--- config.mk ---
export PLATFORM = ihp-sg13g2
export DESIGN_NAME = config_reg_bank
export DESIGN_NICKNAME = d
export VERILOG_FILES = /design/src/rtl/config_reg_pkg.sv /design/src/rtl/config_reg_slot.sv /design/src/rtl/config_reg_bank.sv
export SDC_FILE = /design/constraint.sdc
export NUM_CORES = 1
export LEC_CHECK = 0
export ABC_AREA = 1
export BUFFER_PORTS_ARGS = -buffer_cell sg13g2_buf_2
export CAP_MARGIN = 25
export CORE_ASPECT_RATIO = 1.2
export CORE_UTILIZATION = 50
export DETAILED_ROUTE_END_ITERATION = 12
export GPL_ROUTABILITY_DRIVEN = 0
export PLACE_DENSITY_LB_ADDON = 0.12
export SYNTH_ARGS = -nofsm -noshare
export SYNTH_HDL_FRONTEND = slang
export SYNTH_SLANG_ARGS = --single-unit
--- constraint.sdc ---
create_clock -name clk -period 1 [get_ports clk]
set_input_delay 0.05 -clock clk [delete_from_list [all_inputs] [get_ports clk]]
set_output_delay 0.05 -clock clk [all_outputs]
set_load 0.05 [all_outputs]
--- src/rtl/config_reg_pkg.sv ---
// Shared constants and helpers for the double-buffered configuration register bank.
package config_reg_pkg;

    localparam int DEFAULT_DATA_W   = 16;
    localparam int DEFAULT_NUM_REGS = 8;
    localparam int DEFAULT_ADDR_W   = 3;

    // Upper bounds used to size the reset-image helper below.
    localparam int MAX_DATA_W   = 32;
    localparam int MAX_NUM_REGS = 64;
    localparam int MAX_IMG_W    = MAX_DATA_W * MAX_NUM_REGS;

    // Reset value of register idx taken from a packed reset image whose
    // registers are data_w bits wide. Callers truncate to their own width.
    function automatic logic [MAX_DATA_W-1:0] reset_slice(
        input logic [MAX_IMG_W-1:0] img,
        input int unsigned          idx,
        input int unsigned          data_w
    );
        return MAX_DATA_W'(img >> (idx * data_w));
    endfunction

    // True when every encodable address maps to a register, so no address
    // can be illegal and the range comparator collapses to a constant.
    function automatic bit addr_space_full(input int addr_w, input int num_regs);
        return (2 ** addr_w) == num_regs;
    endfunction

endpackage

--- src/rtl/config_reg_slot.sv ---
// One double-buffered configuration register: a bus-written shadow copy and
// an active copy that only changes when the bank commits.
module config_reg_slot
    import config_reg_pkg::*;
#(
    parameter int DATA_W = DEFAULT_DATA_W
) (
    input  logic              clk,
    input  logic              rst_n,
    input  logic              wr_en,
    input  logic              commit,
    input  logic [DATA_W-1:0] d,
    input  logic [DATA_W-1:0] rst_val,
    output logic [DATA_W-1:0] shadow_q,
    output logic [DATA_W-1:0] active_q
);

    // Shadow takes bus writes; active takes the pre-edge shadow on commit.
    // NOTE: non-blocking assignments make active_q sample the old shadow_q, so a
    // write and a commit on the same edge commit the value from before the write.
    always_ff @(posedge clk or negedge rst_n) begin
        if (!rst_n) begin
            shadow_q <= rst_val;
            active_q <= rst_val;
        end else begin
            if (wr_en) begin
                shadow_q <= d;
            end
            if (commit) begin
                active_q <= shadow_q;
            end
        end
    end

endmodule

--- src/rtl/config_reg_bank.sv ---
// Bank of double-buffered configuration registers with registered read-back,
// write lock, dirty tracking and an access-error pulse.
module config_reg_bank
    import config_reg_pkg::*;
#(
    parameter int                             DATA_W    = DEFAULT_DATA_W,
    parameter int                             NUM_REGS  = DEFAULT_NUM_REGS,
    parameter int                             ADDR_W    = DEFAULT_ADDR_W,
    parameter logic [NUM_REGS*DATA_W-1:0]     RESET_VAL = '0
) (
    input  logic                       clk,
    input  logic                       reset,
    input  logic                       write,
    input  logic                       read,
    input  logic [ADDR_W-1:0]          address,
    input  logic [DATA_W-1:0]          data_in,
    input  logic                       commit,
    input  logic                       lock,
    output logic [DATA_W-1:0]          data_out,
    output logic                       rd_valid,
    output logic                       err,
    output logic                       dirty,
    output logic [NUM_REGS*DATA_W-1:0] cfg_active
);

    localparam bit                    ALL_LEGAL = addr_space_full(ADDR_W, NUM_REGS);
    localparam logic [MAX_IMG_W-1:0] RESET_IMG = MAX_IMG_W'(RESET_VAL);

    logic [DATA_W-1:0] shadow [NUM_REGS];
    logic [DATA_W-1:0] active [NUM_REGS];
    logic [DATA_W-1:0] rd_mux;
    logic              addr_legal;
    logic              wr_accept;
    logic              bad_access;

    assign addr_legal = ALL_LEGAL ? 1'b1
                                  : ({1'b0, address} < (ADDR_W+1)'(NUM_REGS));
    assign wr_accept  = write && !lock && addr_legal;
    assign bad_access = (write && (lock || !addr_legal)) || (read && !addr_legal);

    for (genvar i = 0; i < NUM_REGS; i++) begin : g_slot
        config_reg_slot #(
            .DATA_W (DATA_W)
        ) u_slot (
            .clk      (clk),
            .rst_n    (reset),
            .wr_en    (wr_accept && (address == ADDR_W'(i))),
            .commit   (commit),
            .d        (data_in),
            .rst_val  (DATA_W'(reset_slice(RESET_IMG, i, DATA_W))),
            .shadow_q (shadow[i]),
            .active_q (active[i])
        );
        assign cfg_active[i*DATA_W +: DATA_W] = active[i];
    end

    // Read mux over the shadows; an out-of-range address selects zero.
    // NOTE: the default assignment before the loop keeps this purely
    // combinational; without it an unmatched address would infer a latch.
    always_comb begin
        rd_mux = '0;
        for (int i = 0; i < NUM_REGS; i++) begin
            if (address == ADDR_W'(i)) begin
                rd_mux = shadow[i];
            end
        end
    end

    // Registered read-back: data_out holds between reads, rd_valid marks an update.
    always_ff @(posedge clk or negedge reset) begin
        if (!reset) begin
            data_out <= '0;
            rd_valid <= 1'b0;
        end else begin
            rd_valid <= read;
            if (read) begin
                data_out <= rd_mux;
            end
        end
    end

    // One-cycle error pulse per rejected write or out-of-range read.
    always_ff @(posedge clk or negedge reset) begin
        if (!reset) begin
            err <= 1'b0;
        end else begin
            err <= bad_access;
        end
    end

    // Dirty is set by any accepted write and cleared by a commit that does not
    // coincide with one; a same-cycle write leaves its value uncommitted.
    always_ff @(posedge clk or negedge reset) begin
        if (!reset) begin
            dirty <= 1'b0;
        end else if (wr_accept) begin
            dirty <= 1'b1;
        end else if (commit) begin
            dirty <= 1'b0;
        end
    end

endmodule

==> impl_metrics.py, run 1 <==
metrics = {
    "timing": {
        "max_clock_freq_mhz": 1250,
        "fin_skew_ns": 0.01175,
        "max-slew-margin-rel_pct": 87.18,
        "hold_viol_final": 0,
        "fin_crit_ns": 0.7999,
        "fanout_violations": 0,
        "setup_viol_count_final": 0,
        "rsz0062_at_grt": "false",
        "period_share_pct": 79.99,
        "worstMarginPinSlew_ns": 0.3214,
        "slew_violations": 0,
    },
    "synthesis": {
        "yosysSeqAreaShare_pct": 63.29,
        "ys_types": 19,
        "syn_area_um2": 21290,
        "synth_warnings": 1,
        "ys_seq_elements": 275,
        "syn_inst": 1112,
        "syn-mean-instance-area_um2": 19.14,
        "synth.net_count": 1137,
    },
    "power_and_ir_drop": {
        "finalPower_mw": 34.36,
        "ir_drop_uv": 24770,
        "p_per_area_nw_per_um2": 1302,
        "p_leak_nw": 1175,
    },
    "critical_path": {
        "startpoint_type": "flop",
        "worst_setup_path_end_kind": "flop",
        "crit_buf_inv": 0,
        "critPathMaxFanout": 3,
        "cp_cell_sequence": "nand3_1 > nand2_1 > nor3_1 > a21oi_1",
        "crit_slowest_cell": "dfrbpq_1",
        "required_ns": 1.17,
        "cpLargestDelayFamily": "simple AND/OR/NAND/NOR gates",
        "slowest_delay_ns": 0.23,
        "arrival_ns": 0.97,
        "worstSetupPathType": "reg -> reg",
    },
    "floorplan": {
        "die_x_um": 223.4,
        "die_area_um2": 58300,
        "core_area_um2": 41860,
        "initial_core_util_pct": 50.86,
        "io_pins": 172,
        "die_h_um": 261.0,
        "taps": 0,
        "rows": 59,
    },
    "clock_network": {
        "cts_tree": "built",
        "cts_buffers": 44,
        "clock_latency_ns": 0.31,
        "cts_setup_buffers": 0,
        "clk_pin_slew_ns": 0.03,
        "clock-sinks": 275,
        "ctsLongestPathBuffers": 3,
        "cts.hold.buffers_added": 7,
        "cts-resized-gates": 0,
        "htreeDepth": 3,
        "cts_root_buf": "buf_8",
    },
    "layout": {
        "antennaDiodeCount": 0,
        "syn_to_final_growth_pct": 23.99,
        "fillers": 2051,
        "drive_gt1_share_pct": 23.57,
        "final_util_pct": 63.05,
        "multi_input_area_um2": 6708,
        "fin_nets": 1472,
        "regArea_um2": 13470,
    },
    "drt": {
        "routed_via_density": 6.147,
        "drtAntennaViolNets": 0,
        "route.detailed.drc": 0,
        "routed_wl_um": 46800,
        "avgRoutedWirePerCell_um": 32.25,
        "dr.pass1.iters": 4,
        "num_vias": 8920,
        "drtIter0Drc": 530,
    },
    "placed_design": {
        "hpwl_um": 36840,
        "io_buffers": 171,
    },
    "grt": {
        "grt_pass1_wl_um": 69770,
        "grt_pass1_vias": 9114,
        "track_usage_pct": 10.50,
        "antenna_found_initial": 0,
        "overflow": 0,
        "grt_max_degree": 9,
    },
    "worst_hold_path": {
        "hold_class": "in -> reg",
    },
    "run_status": {
        "status": "finished, final reports clean",
    },
    "flow_run": {
        "maxCapViolCount": 0,
    },
}
layout make-up:
type | count | area share, %
flip-flops and latches | 275 | 51.04
multi-input cells | 714 | 25.42
repair buffers | 356 | 14.52
clock buffers | 50 | 7.851
inverters | 56 | 1.169
power breakdown:
group	switching (mW)	internal [mW]
Sequential	1.16	17.9
Combinational	3.63	1.86
Clock	3.25	6.59
Total	8.03	26.3
worst reg2reg max path, stage by stage (launching register included):
cell      delay (ns)
dfrbpq_1        0.23
nand3_1         0.07
nand2_1         0.05
nor3_1          0.22
a21oi_1         0.10
per-stage QoR:
step / TNS, ns / instance area, µm² / std cells / setup WS, ns / hold slack [ns]
final: 0 / 26390 / 1451 / 0.2001 / 0.04428
after global routing: 0 / 26390 / 1451 / 0.1123 / 0.02885
after CTS: 0 / 26390 / 1451 / 0.2020 / 0.02123
after detailed placement: -0.7375 / 24210 / 1394 / -0.03566 / 0.2182
after global placement: -0.1437 / 24200 / 1393 / -0.01904 / 0.2191
after floorplan: 0 / 21290 / 1112 / 0.1585 / 0.08223
layout by cell type (no fill, tap or decap), drive strengths merged:
master | Yosys | final
buf | 67 | 399
dfrbpq | 275 | 275
nand2 | 244 | 244
nor2 | 132 | 132
o21ai | 106 | 106
mux2 | 95 | 95
a21oi | 61 | 61
inv | 56 | 56
nand3 | 55 | 55
nor3 | 17 | 17
dlygate4sd3 | 0 | 7
nor2b | 4 | 4
flip-flops by register name, indices dropped and copies added (netlist names):
signal and flops:
data_out 16, err 1, g_slot.u_slot.active_q 128, g_slot.u_slot.shadow_q 128, dirty 1, rd_valid 1
path summary, 6_finish.rpt:
| kind | cells after the start | endpoint | start | slack, ns |
|---|---|---|---|---|
| min in group asynchronous | 2 | g_slot[5].u_slot.active_q[6] | reset | 0.14 |
| max in group asynchronous | 3 | g_slot[5].u_slot.active_q[0] | reset | 0.50 |
| worst min-delay path | 2 | rd_valid | read | 0.04 |
| worst min register to register | 2 | g_slot[0].u_slot.shadow_q[1] | g_slot[0].u_slot.shadow_q[1] | 0.29 |
| worst max register to register | 4 | data_out[9] | g_slot[0].u_slot.shadow_q[9] | 0.20 |
| worst max-delay path | 4 | data_out[9] | g_slot[0].u_slot.shadow_q[9] | 0.20 |
routing by layer:
| metal | track usage (%) | wire, µm |
|---|---|---|
| Metal2 | 27.69 | 25880 |
| Metal3 | 15.57 | 19640 |
| Metal4 | 0.09731 | 1286 |
| Metal5 | 0 | 0 |
cells by family after synthesis:
kind of cell,synth area share (%)
simple gates,16.30
mux,8.098
flops,63.29
buf+inv,5.199
compound gates,7.117
cell usage after synthesis, drive strengths merged:
| master | count | area [µm²] |
|---|---|---|
| inv | 56 | 308.4 |
| nor3 | 17 | 168.7 |
| a21oi | 61 | 553.4 |
| buf | 67 | 798.3 |
| mux2 | 95 | 1724 |
| nor2b | 4 | 36.29 |
| nand2 | 244 | 1789 |
| o21ai | 106 | 961.6 |
| dfrbpq | 275 | 13470 |
| nor2 | 132 | 976.1 |
| nand3 | 55 | 499.0 |
Note: power is estimated with default switching activity, not from simulation.
==> run 2, diff against run 1 <==
--- a/config.mk
+++ b/config.mk
@@ -5,7 +5,7 @@
 export SDC_FILE = /design/constraint.sdc
 export NUM_CORES = 1
 export LEC_CHECK = 0
-export ABC_AREA = 1
+export ABC_AREA = 0
 export BUFFER_PORTS_ARGS = -buffer_cell sg13g2_buf_2
 export CAP_MARGIN = 25
 export CORE_ASPECT_RATIO = 1.2
==> constraint.sdc (replaced) <==
create_clock -name clk -period 0.8 [get_ports clk]
set_input_delay 0.04 -clock clk [delete_from_list [all_inputs] [get_ports clk]]
set_output_delay 0.04 -clock clk [all_outputs]
set_load 0.05 [all_outputs]
==> run 2 against run 1 <==
  * Utilization up 0.80 points
  * Sequential share of layout area down 0.82 points
  * The flow now finishes with violations (setup timing)
  * Area after synthesis up 0.75%
  * Non-clock buffer count up 29
==> impl_metrics.py, run 2 <==
metrics = {
    "power_and_ir_drop": {
        "internal_power_mw": 34.70,
        "p_sw_share_pct": 23.38,
        "clkPwrFrac_pct": 27.1,
        "p_comb_share_pct": 18.8,
        "p_seq_share_pct": 54.2,
        "p_switching_mw": 10.59,
        "p_per_area_nw_per_um2": 1686,
        "p_leak_nw": 1202,
        "ir_drop_uv": 19300,
    },
    "drt": {
        "drtIter0Drc": 454,
        "routed_wl_um": 44690,
        "num_vias": 7656,
        "routed_via_density": 6.555,
        "drtAntennaViolNets": 0,
        "route.detailed.drc": 0,
        "dr.pass1.iters": 5,
        "avgRoutedWirePerCell_um": 38.26,
    },
    "floorplan": {
        "die_area_um2": 58670,
        "taps": 0,
        "die_h_um": 261.9,
        "rows": 59,
        "core_area_um2": 42070,
        "die_x_um": 224.1,
        "io_pins": 172,
        "initial_core_util_pct": 50.98,
    },
    "synthesis": {
        "synth_comb_area_leader": "multiplexers",
        "syn_inst": 802,
        "yosysSeqAreaShare_pct": 62.82,
        "synth.net_count": 827,
        "synth_xor_xnor_area_share_pct": 0,
        "synth_most_common_cell": "mux2_1",
        "ys_types": 30,
        "synthFlopType": "dfrbpq_1",
        "netlist_top_cells_area": "dfrbpq_1, mux2_1, buf_8",
        "synth_warnings": 1,
        "synth_top_area_cell": "dfrbpq_1",
        "synth_common_cells": "mux2_1, dfrbpq_1, a22oi_1",
        "syn_area_um2": 21450,
        "synth-simple-area-share_pct": 3.147,
        "synth-compound-area-share_pct": 4.048,
        "synthMuxAreaShare_pct": 24.73,
        "synth_top_area_share_pct": 62.82,
        "ys_seq_elements": 275,
        "syn-mean-instance-area_um2": 26.74,
    },
    "critical_path": {
        "worst_setup_path_end_kind": "flop",
        "reg2reg_slack_ns": -0.08,
        "required_ns": 0.98,
        "reg2reg_to": "data_out[0]",
        "rr_worst_depth": 4,
        "reg2reg_from": "g_slot[1].u_slot.shadow_q[0]",
        "cp_cell_sequence": "mux2_1 > mux4_1 > a221oi_1 > a21oi_1",
        "crit_slowest_cell": "mux4_1",
        "critPathMaxFanout": 2,
        "slowest_delay_ns": 0.19,
        "worstSetupPathType": "reg -> reg",
        "startpoint_type": "flop",
        "arrival_ns": 1.05,
    },
    "layout": {
        "final_util_pct": 63.85,
        "drive_gt1_share_pct": 31.25,
        "syn_to_final_growth_pct": 25.26,
        "top_regs": "g_slot.u_slot.active_q: 128 flops, g_slot.u_slot.shadow_q: 128 flops, data_out: 16 flops",
        "antennaDiodeCount": 0,
        "fin_nets": 1189,
        "layout_commonest_cell": "mux2_1",
        "final_cell_mix": "mux2_1, dfrbpq_1, buf_2",
    },
    "clock_network": {
        "cts_tree": "built",
        "ctsLongestPathBuffers": 3,
        "htreeDepth": 3,
        "clock_latency_ns": 0.31,
        "cts_root_buf": "buf_8",
        "clock-sinks": 275,
        "cts_buffers": 44,
        "clk_pin_slew_ns": 0.03,
    },
    "placed_design": {
        "pre_cts_ws_ns": -0.2457,
        "io_buffers": 171,
        "hpwl_um": 34690,
    },
    "worst_hold_path": {
        "hold_class": "in -> reg",
        "hp-start": "data_in[10]",
        "holdPathEnd": "g_slot[4].u_slot.shadow_q[10]",
        "holdPathStages": 2,
    },
    "grt": {
        "overflow": 0,
        "grt_pass1_vias": 8244,
        "grt_pass1_wl_um": 66460,
        "grtUsagemetal3_pct": 15.75,
        "grt_use_metal4_pct": 0.2389,
        "track_usage_pct": 10.01,
        "antenna_found_initial": 0,
        "grt_max_degree": 9,
        "use_metal2_pct": 25.08,
        "grt_busiest_layer": "Metal2",
    },
    "flow_run": {
        "maxCapViolCount": 0,
    },
    "timing": {
        "fin_setup_tns_ns": -0.07780,
        "period_share_pct": 109.7,
        "rsz0062_at_grt": "true",
        "hold_viol_final": 0,
        "slew_violations": 0,
        "fin_crit_ns": 0.8778,
        "max_clock_freq_mhz": 1139,
        "worstMarginPinSlew_ns": 0.3793,
        "finalWorstSetupSlack_ns": -0.07780,
        "setup_viol_count_final": 1,
        "fanout_violations": 0,
        "fin_skew_ns": 0.007626,
        "max-slew-margin-rel_pct": 84.87,
    },
    "run_status": {
        "status": "complete, but fails checks",
        "violations": "setup timing",
    },
}
run 2: area by class of cell:
cell class                      instances  area [µm²]
Fill cell                            1889       15210
Sequential cell                       275       13490
Multi-Input combinational cell        433        6853
Timing Repair Buffer                  385        4297
Clock buffer                           50        2072
Inverter                               25       150.6
run 2: critical path: cells and delay by family, from the launching register on:
| family | cells | cell delay, ns |
|---|---|---|
| flip-flops | 1 | 0.18 |
| multiplexers | 2 | 0.30 |
| AO/OA/AOI/OAI | 2 | 0.26 |
run 2: metal layers:
layer   routed length, µm  vias up
Metal1                  -     3822
Metal2              23670     3695
Metal3              19960      139
Metal4               1061        0
Metal5                  0        -
run 2: cells by family after synthesis:
family / count (synthesis)
compound gates: 76
mux: 289
simple gates: 68
buf+inv: 94
flops: 275
run 2: worst max path at each step:
stage                            startpoint                             to  slack [ns]
3_3_place_gp                     address[1]                    data_out[0]       -0.20
4_1_cts        g_slot[1].u_slot.shadow_q[0]                    data_out[0]       -0.08
2_1_floorplan                         write  g_slot[0].u_slot.shadow_q[10]     -0.0007
3_5_place_dp                     address[1]   g_slot[2].u_slot.shadow_q[5]       -0.25
6_report       g_slot[1].u_slot.shadow_q[0]                    data_out[0]       -0.08
5_1_grt        g_slot[1].u_slot.shadow_q[0]                    data_out[0]       -0.14
run 2: metrics by stage:
step	cells	power [mW]	hold slack (ns)	area, µm²
floorplan	802	29.74	0.07223	21450
global placement	1094	32.92	0.2004	24390
detailed placement	1094	33.07	0.2017	24390
CTS	1162	45.38	0.002247	26770
global route	1168	46.63	0.0006726	26860
finish	1168	45.28	0.02075	26860
run 2: what timing repair did:
action	4_1_cts	5_1_grt
setup buffers	0	6
resized for setup	1	17
pin swaps	2	9
endpoints found under the hold margin	88	0
hold buffers	18	0
setup endpoints to repair	3	13
run 2: power groups by stage:
| stage | logic [mW] | clock network [mW] | registers, mW |
|---|---|---|---|
| 6_report | 8.49 | 12.3 | 24.5 |
| 5_1_grt | 8.99 | 12.8 | 24.8 |
| 4_1_cts | 8.51 | 12.3 | 24.6 |
| 3_5_place_dp | 8.42 | 0 | 24.7 |
| 3_3_place_gp | 8.34 | 0 | 24.6 |
| 2_1_floorplan | 2.60 | 0 | 27.1 |
==> run 3, diff against run 2 <==
--- a/config.mk
+++ b/config.mk
@@ -9,6 +9,7 @@
 export BUFFER_PORTS_ARGS = -buffer_cell sg13g2_buf_2
 export CAP_MARGIN = 25
 export CORE_ASPECT_RATIO = 1.2
+export CORE_MARGIN = 20
 export CORE_UTILIZATION = 50
 export DETAILED_ROUTE_END_ITERATION = 12
 export GPL_ROUTABILITY_DRIVEN = 0
==> constraint.sdc (replaced) <==
create_clock -name clk -period 0.8 [get_ports clk]
set_input_delay 0 -clock clk [delete_from_list [all_inputs] [get_ports clk]]
set_output_delay 0 -clock clk [all_outputs]
set_load 0.05 [all_outputs]
==> run 3 against run 2 <==
  * Highest routed layer unchanged
  * Sequential cell count unchanged
  * Non-clock buffer count is 16 higher
  * Wire length is 3.2% higher
  * The flow still finishes with violations (setup timing)
  * Clock power about the same
  * Global-route usage fell by 0.14 points
  * Setup slack better by 0.070 ns
==> impl_metrics.py, run 3 (same netlist as run 2, synthesis figures left out) <==
metrics = {
    "run_status": {
        "status": "complete, but fails checks",
        "violations": "setup timing",
    },
    "timing": {
        "fanout_violations": 0,
        "finalWorstSetupSlack_ns": -0.007612,
        "max-slew-margin-rel_pct": 89.52,
        "setup_viol_count_final": 1,
        "fin_setup_tns_ns": -0.007612,
        "hold_viol_final": 0,
        "period_share_pct": 101.0,
        "max_clock_freq_mhz": 1238,
        "slew_violations": 0,
        "worstMarginPinSlew_ns": 0.2629,
        "fin_crit_ns": 0.8076,
        "rsz0062_at_grt": "true",
        "fin_skew_ns": 0.007034,
    },
    "layout": {
        "layout_commonest_cell": "mux2_1",
        "antennaDiodeCount": 0,
        "drive_gt1_share_pct": 30.07,
        "final_util_pct": 63.71,
        "syn_to_final_growth_pct": 24.98,
        "final_cell_mix": "mux2_1, dfrbpq_1, buf_2",
        "fin_nets": 1205,
        "top_regs": "g_slot.u_slot.active_q: 128 flops, g_slot.u_slot.shadow_q: 128 flops, data_out: 16 flops",
    },
    "grt": {
        "grt_max_degree": 9,
        "track_usage_pct": 9.869,
        "overflow": 0,
        "grt_pass1_wl_um": 67950,
        "antenna_found_initial": 0,
        "grt_pass1_vias": 8342,
    },
    "clock_network": {
        "cts_root_buf": "buf_8",
        "cts_buffers": 44,
        "htreeDepth": 3,
        "clock-sinks": 275,
        "clk_pin_slew_ns": 0.02,
        "ctsLongestPathBuffers": 3,
        "clock_latency_ns": 0.31,
        "cts_tree": "built",
    },
    "drt": {
        "dr.pass1.iters": 4,
        "drtAntennaViolNets": 0,
        "routed_wl_um": 46120,
        "metal2_length_um": 24930,
        "routed_via_density": 6.451,
        "metal4_length_um": 1094,
        "num_vias": 7638,
        "avgRoutedWirePerCell_um": 38.96,
        "wl_metal3_um": 20100,
        "route.detailed.drc": 0,
        "drtIter0Drc": 317,
    },
    "power_and_ir_drop": {
        "p_leak_nw": 1207,
        "p_comb_share_pct": 18.7,
        "p_sw_share_pct": 23.56,
        "p_switching_mw": 10.68,
        "ir_drop_uv": 26330,
        "clkPwrFrac_pct": 27.1,
        "finalPower_mw": 45.32,
        "p_per_area_nw_per_um2": 1691,
        "p_seq_share_pct": 54.1,
        "internal_power_mw": 34.64,
    },
    "floorplan": {
        "rows": 59,
        "die_x_um": 229.1,
        "io_pins": 172,
        "initial_core_util_pct": 50.98,
        "die_h_um": 266.9,
        "core_area_um2": 42070,
        "taps": 0,
        "die_area_um2": 61130,
    },
    "critical_path": {
        "worst_setup_path_end_kind": "flop",
        "startpoint_type": "flop",
        "worstSetupPathType": "reg -> reg",
        "arrival_ns": 0.99,
        "required_ns": 0.98,
        "critPathMaxFanout": 2,
    },
    "flow_run": {
        "maxCapViolCount": 0,
    },
    "placed_design": {
        "io_buffers": 171,
        "hpwl_um": 36240,
    },
    "worst_hold_path": {
        "hold_class": "in -> async",
    },
}
## run 3: cell count changes in the layout (fill, tap and decap cells not counted), sizes merged
cell	before	now
dlygate4sd3	18	19
buf	417	432
## run 3: worst paths after layout
kind | startpoint | to | slack [ns] | depth (start not counted)
max in group asynchronous | reset | g_slot[0].u_slot.shadow_q[5] | 0.34 | 5
hold / removal | reset | g_slot[4].u_slot.active_q[5] | 0.01 | 2
min in group clk | address[0] | data_out[15] | 0.05 | 4
setup reg to reg | g_slot[3].u_slot.shadow_q[0] | data_out[0] | -0.008 | 4
hold reg to reg | dirty | dirty | 0.30 | 2
setup / recovery | g_slot[3].u_slot.shadow_q[0] | data_out[0] | -0.008 | 4
## run 3: power by group through the flow
stage / clock [mW] / sequential (mW) / combinational (mW)
2_1_floorplan: 0 / 27.1 / 2.60
3_3_place_gp: 0 / 24.6 / 8.41
3_5_place_dp: 0 / 24.7 / 8.48
4_1_cts: 12.4 / 24.6 / 8.59
5_1_grt: 12.8 / 24.9 / 8.99
6_report: 12.3 / 24.5 / 8.49
## run 3: layout make-up
cell class / instances / area, µm²
inverter: 25 / 147.0
timing repair buffer: 401 / 4253
sequential: 275 / 13480
fill: 1877 / 15270
clock buffer: 50 / 2072
multi-input combinational: 433 / 6848
## run 3: layer usage
metal	share of wire, %	up-vias	global-route usage, %
Metal1	-	3849	-
Metal2	54	3640	24.79
Metal3	44	149	15.38
Metal4	2.4	0	0.1751
Metal5	0	-	0
## run 3: critical path: stages (launching register included)
cell and delay, ns:
dfrbpq_2 0.18, mux2_1 0.11, mux4_1 0.19, a221oi_1 0.11, a21oi_1 0.09
## run 3: through the flow
step | setup WS, ns | instance area [µm²] | instances | hold slack (ns)
final | -0.007612 | 26800 | 1184 | 0.01208
after CTS | -0.01940 | 26780 | 1182 | 0.007512
after floorplan | 0.03437 | 21450 | 802 | 0.03223
after global routing | -0.05697 | 26800 | 1184 | 0.005424
after global placement | -0.1676 | 24360 | 1108 | 0.1605
after detailed placement | -0.3628 | 24390 | 1113 | 0.1657
## run 3: what timing repair did
| item | in CTS | in global routing |
|---|---|---|
| endpoints found under the hold margin | 132 | 0 |
| pin swaps | 1 | 3 |
| setup buffers | 0 | 2 |
| hold buffers | 19 | 0 |
| gates resized for setup | 2 | 6 |
| setup endpoints to repair | 5 | 5 |
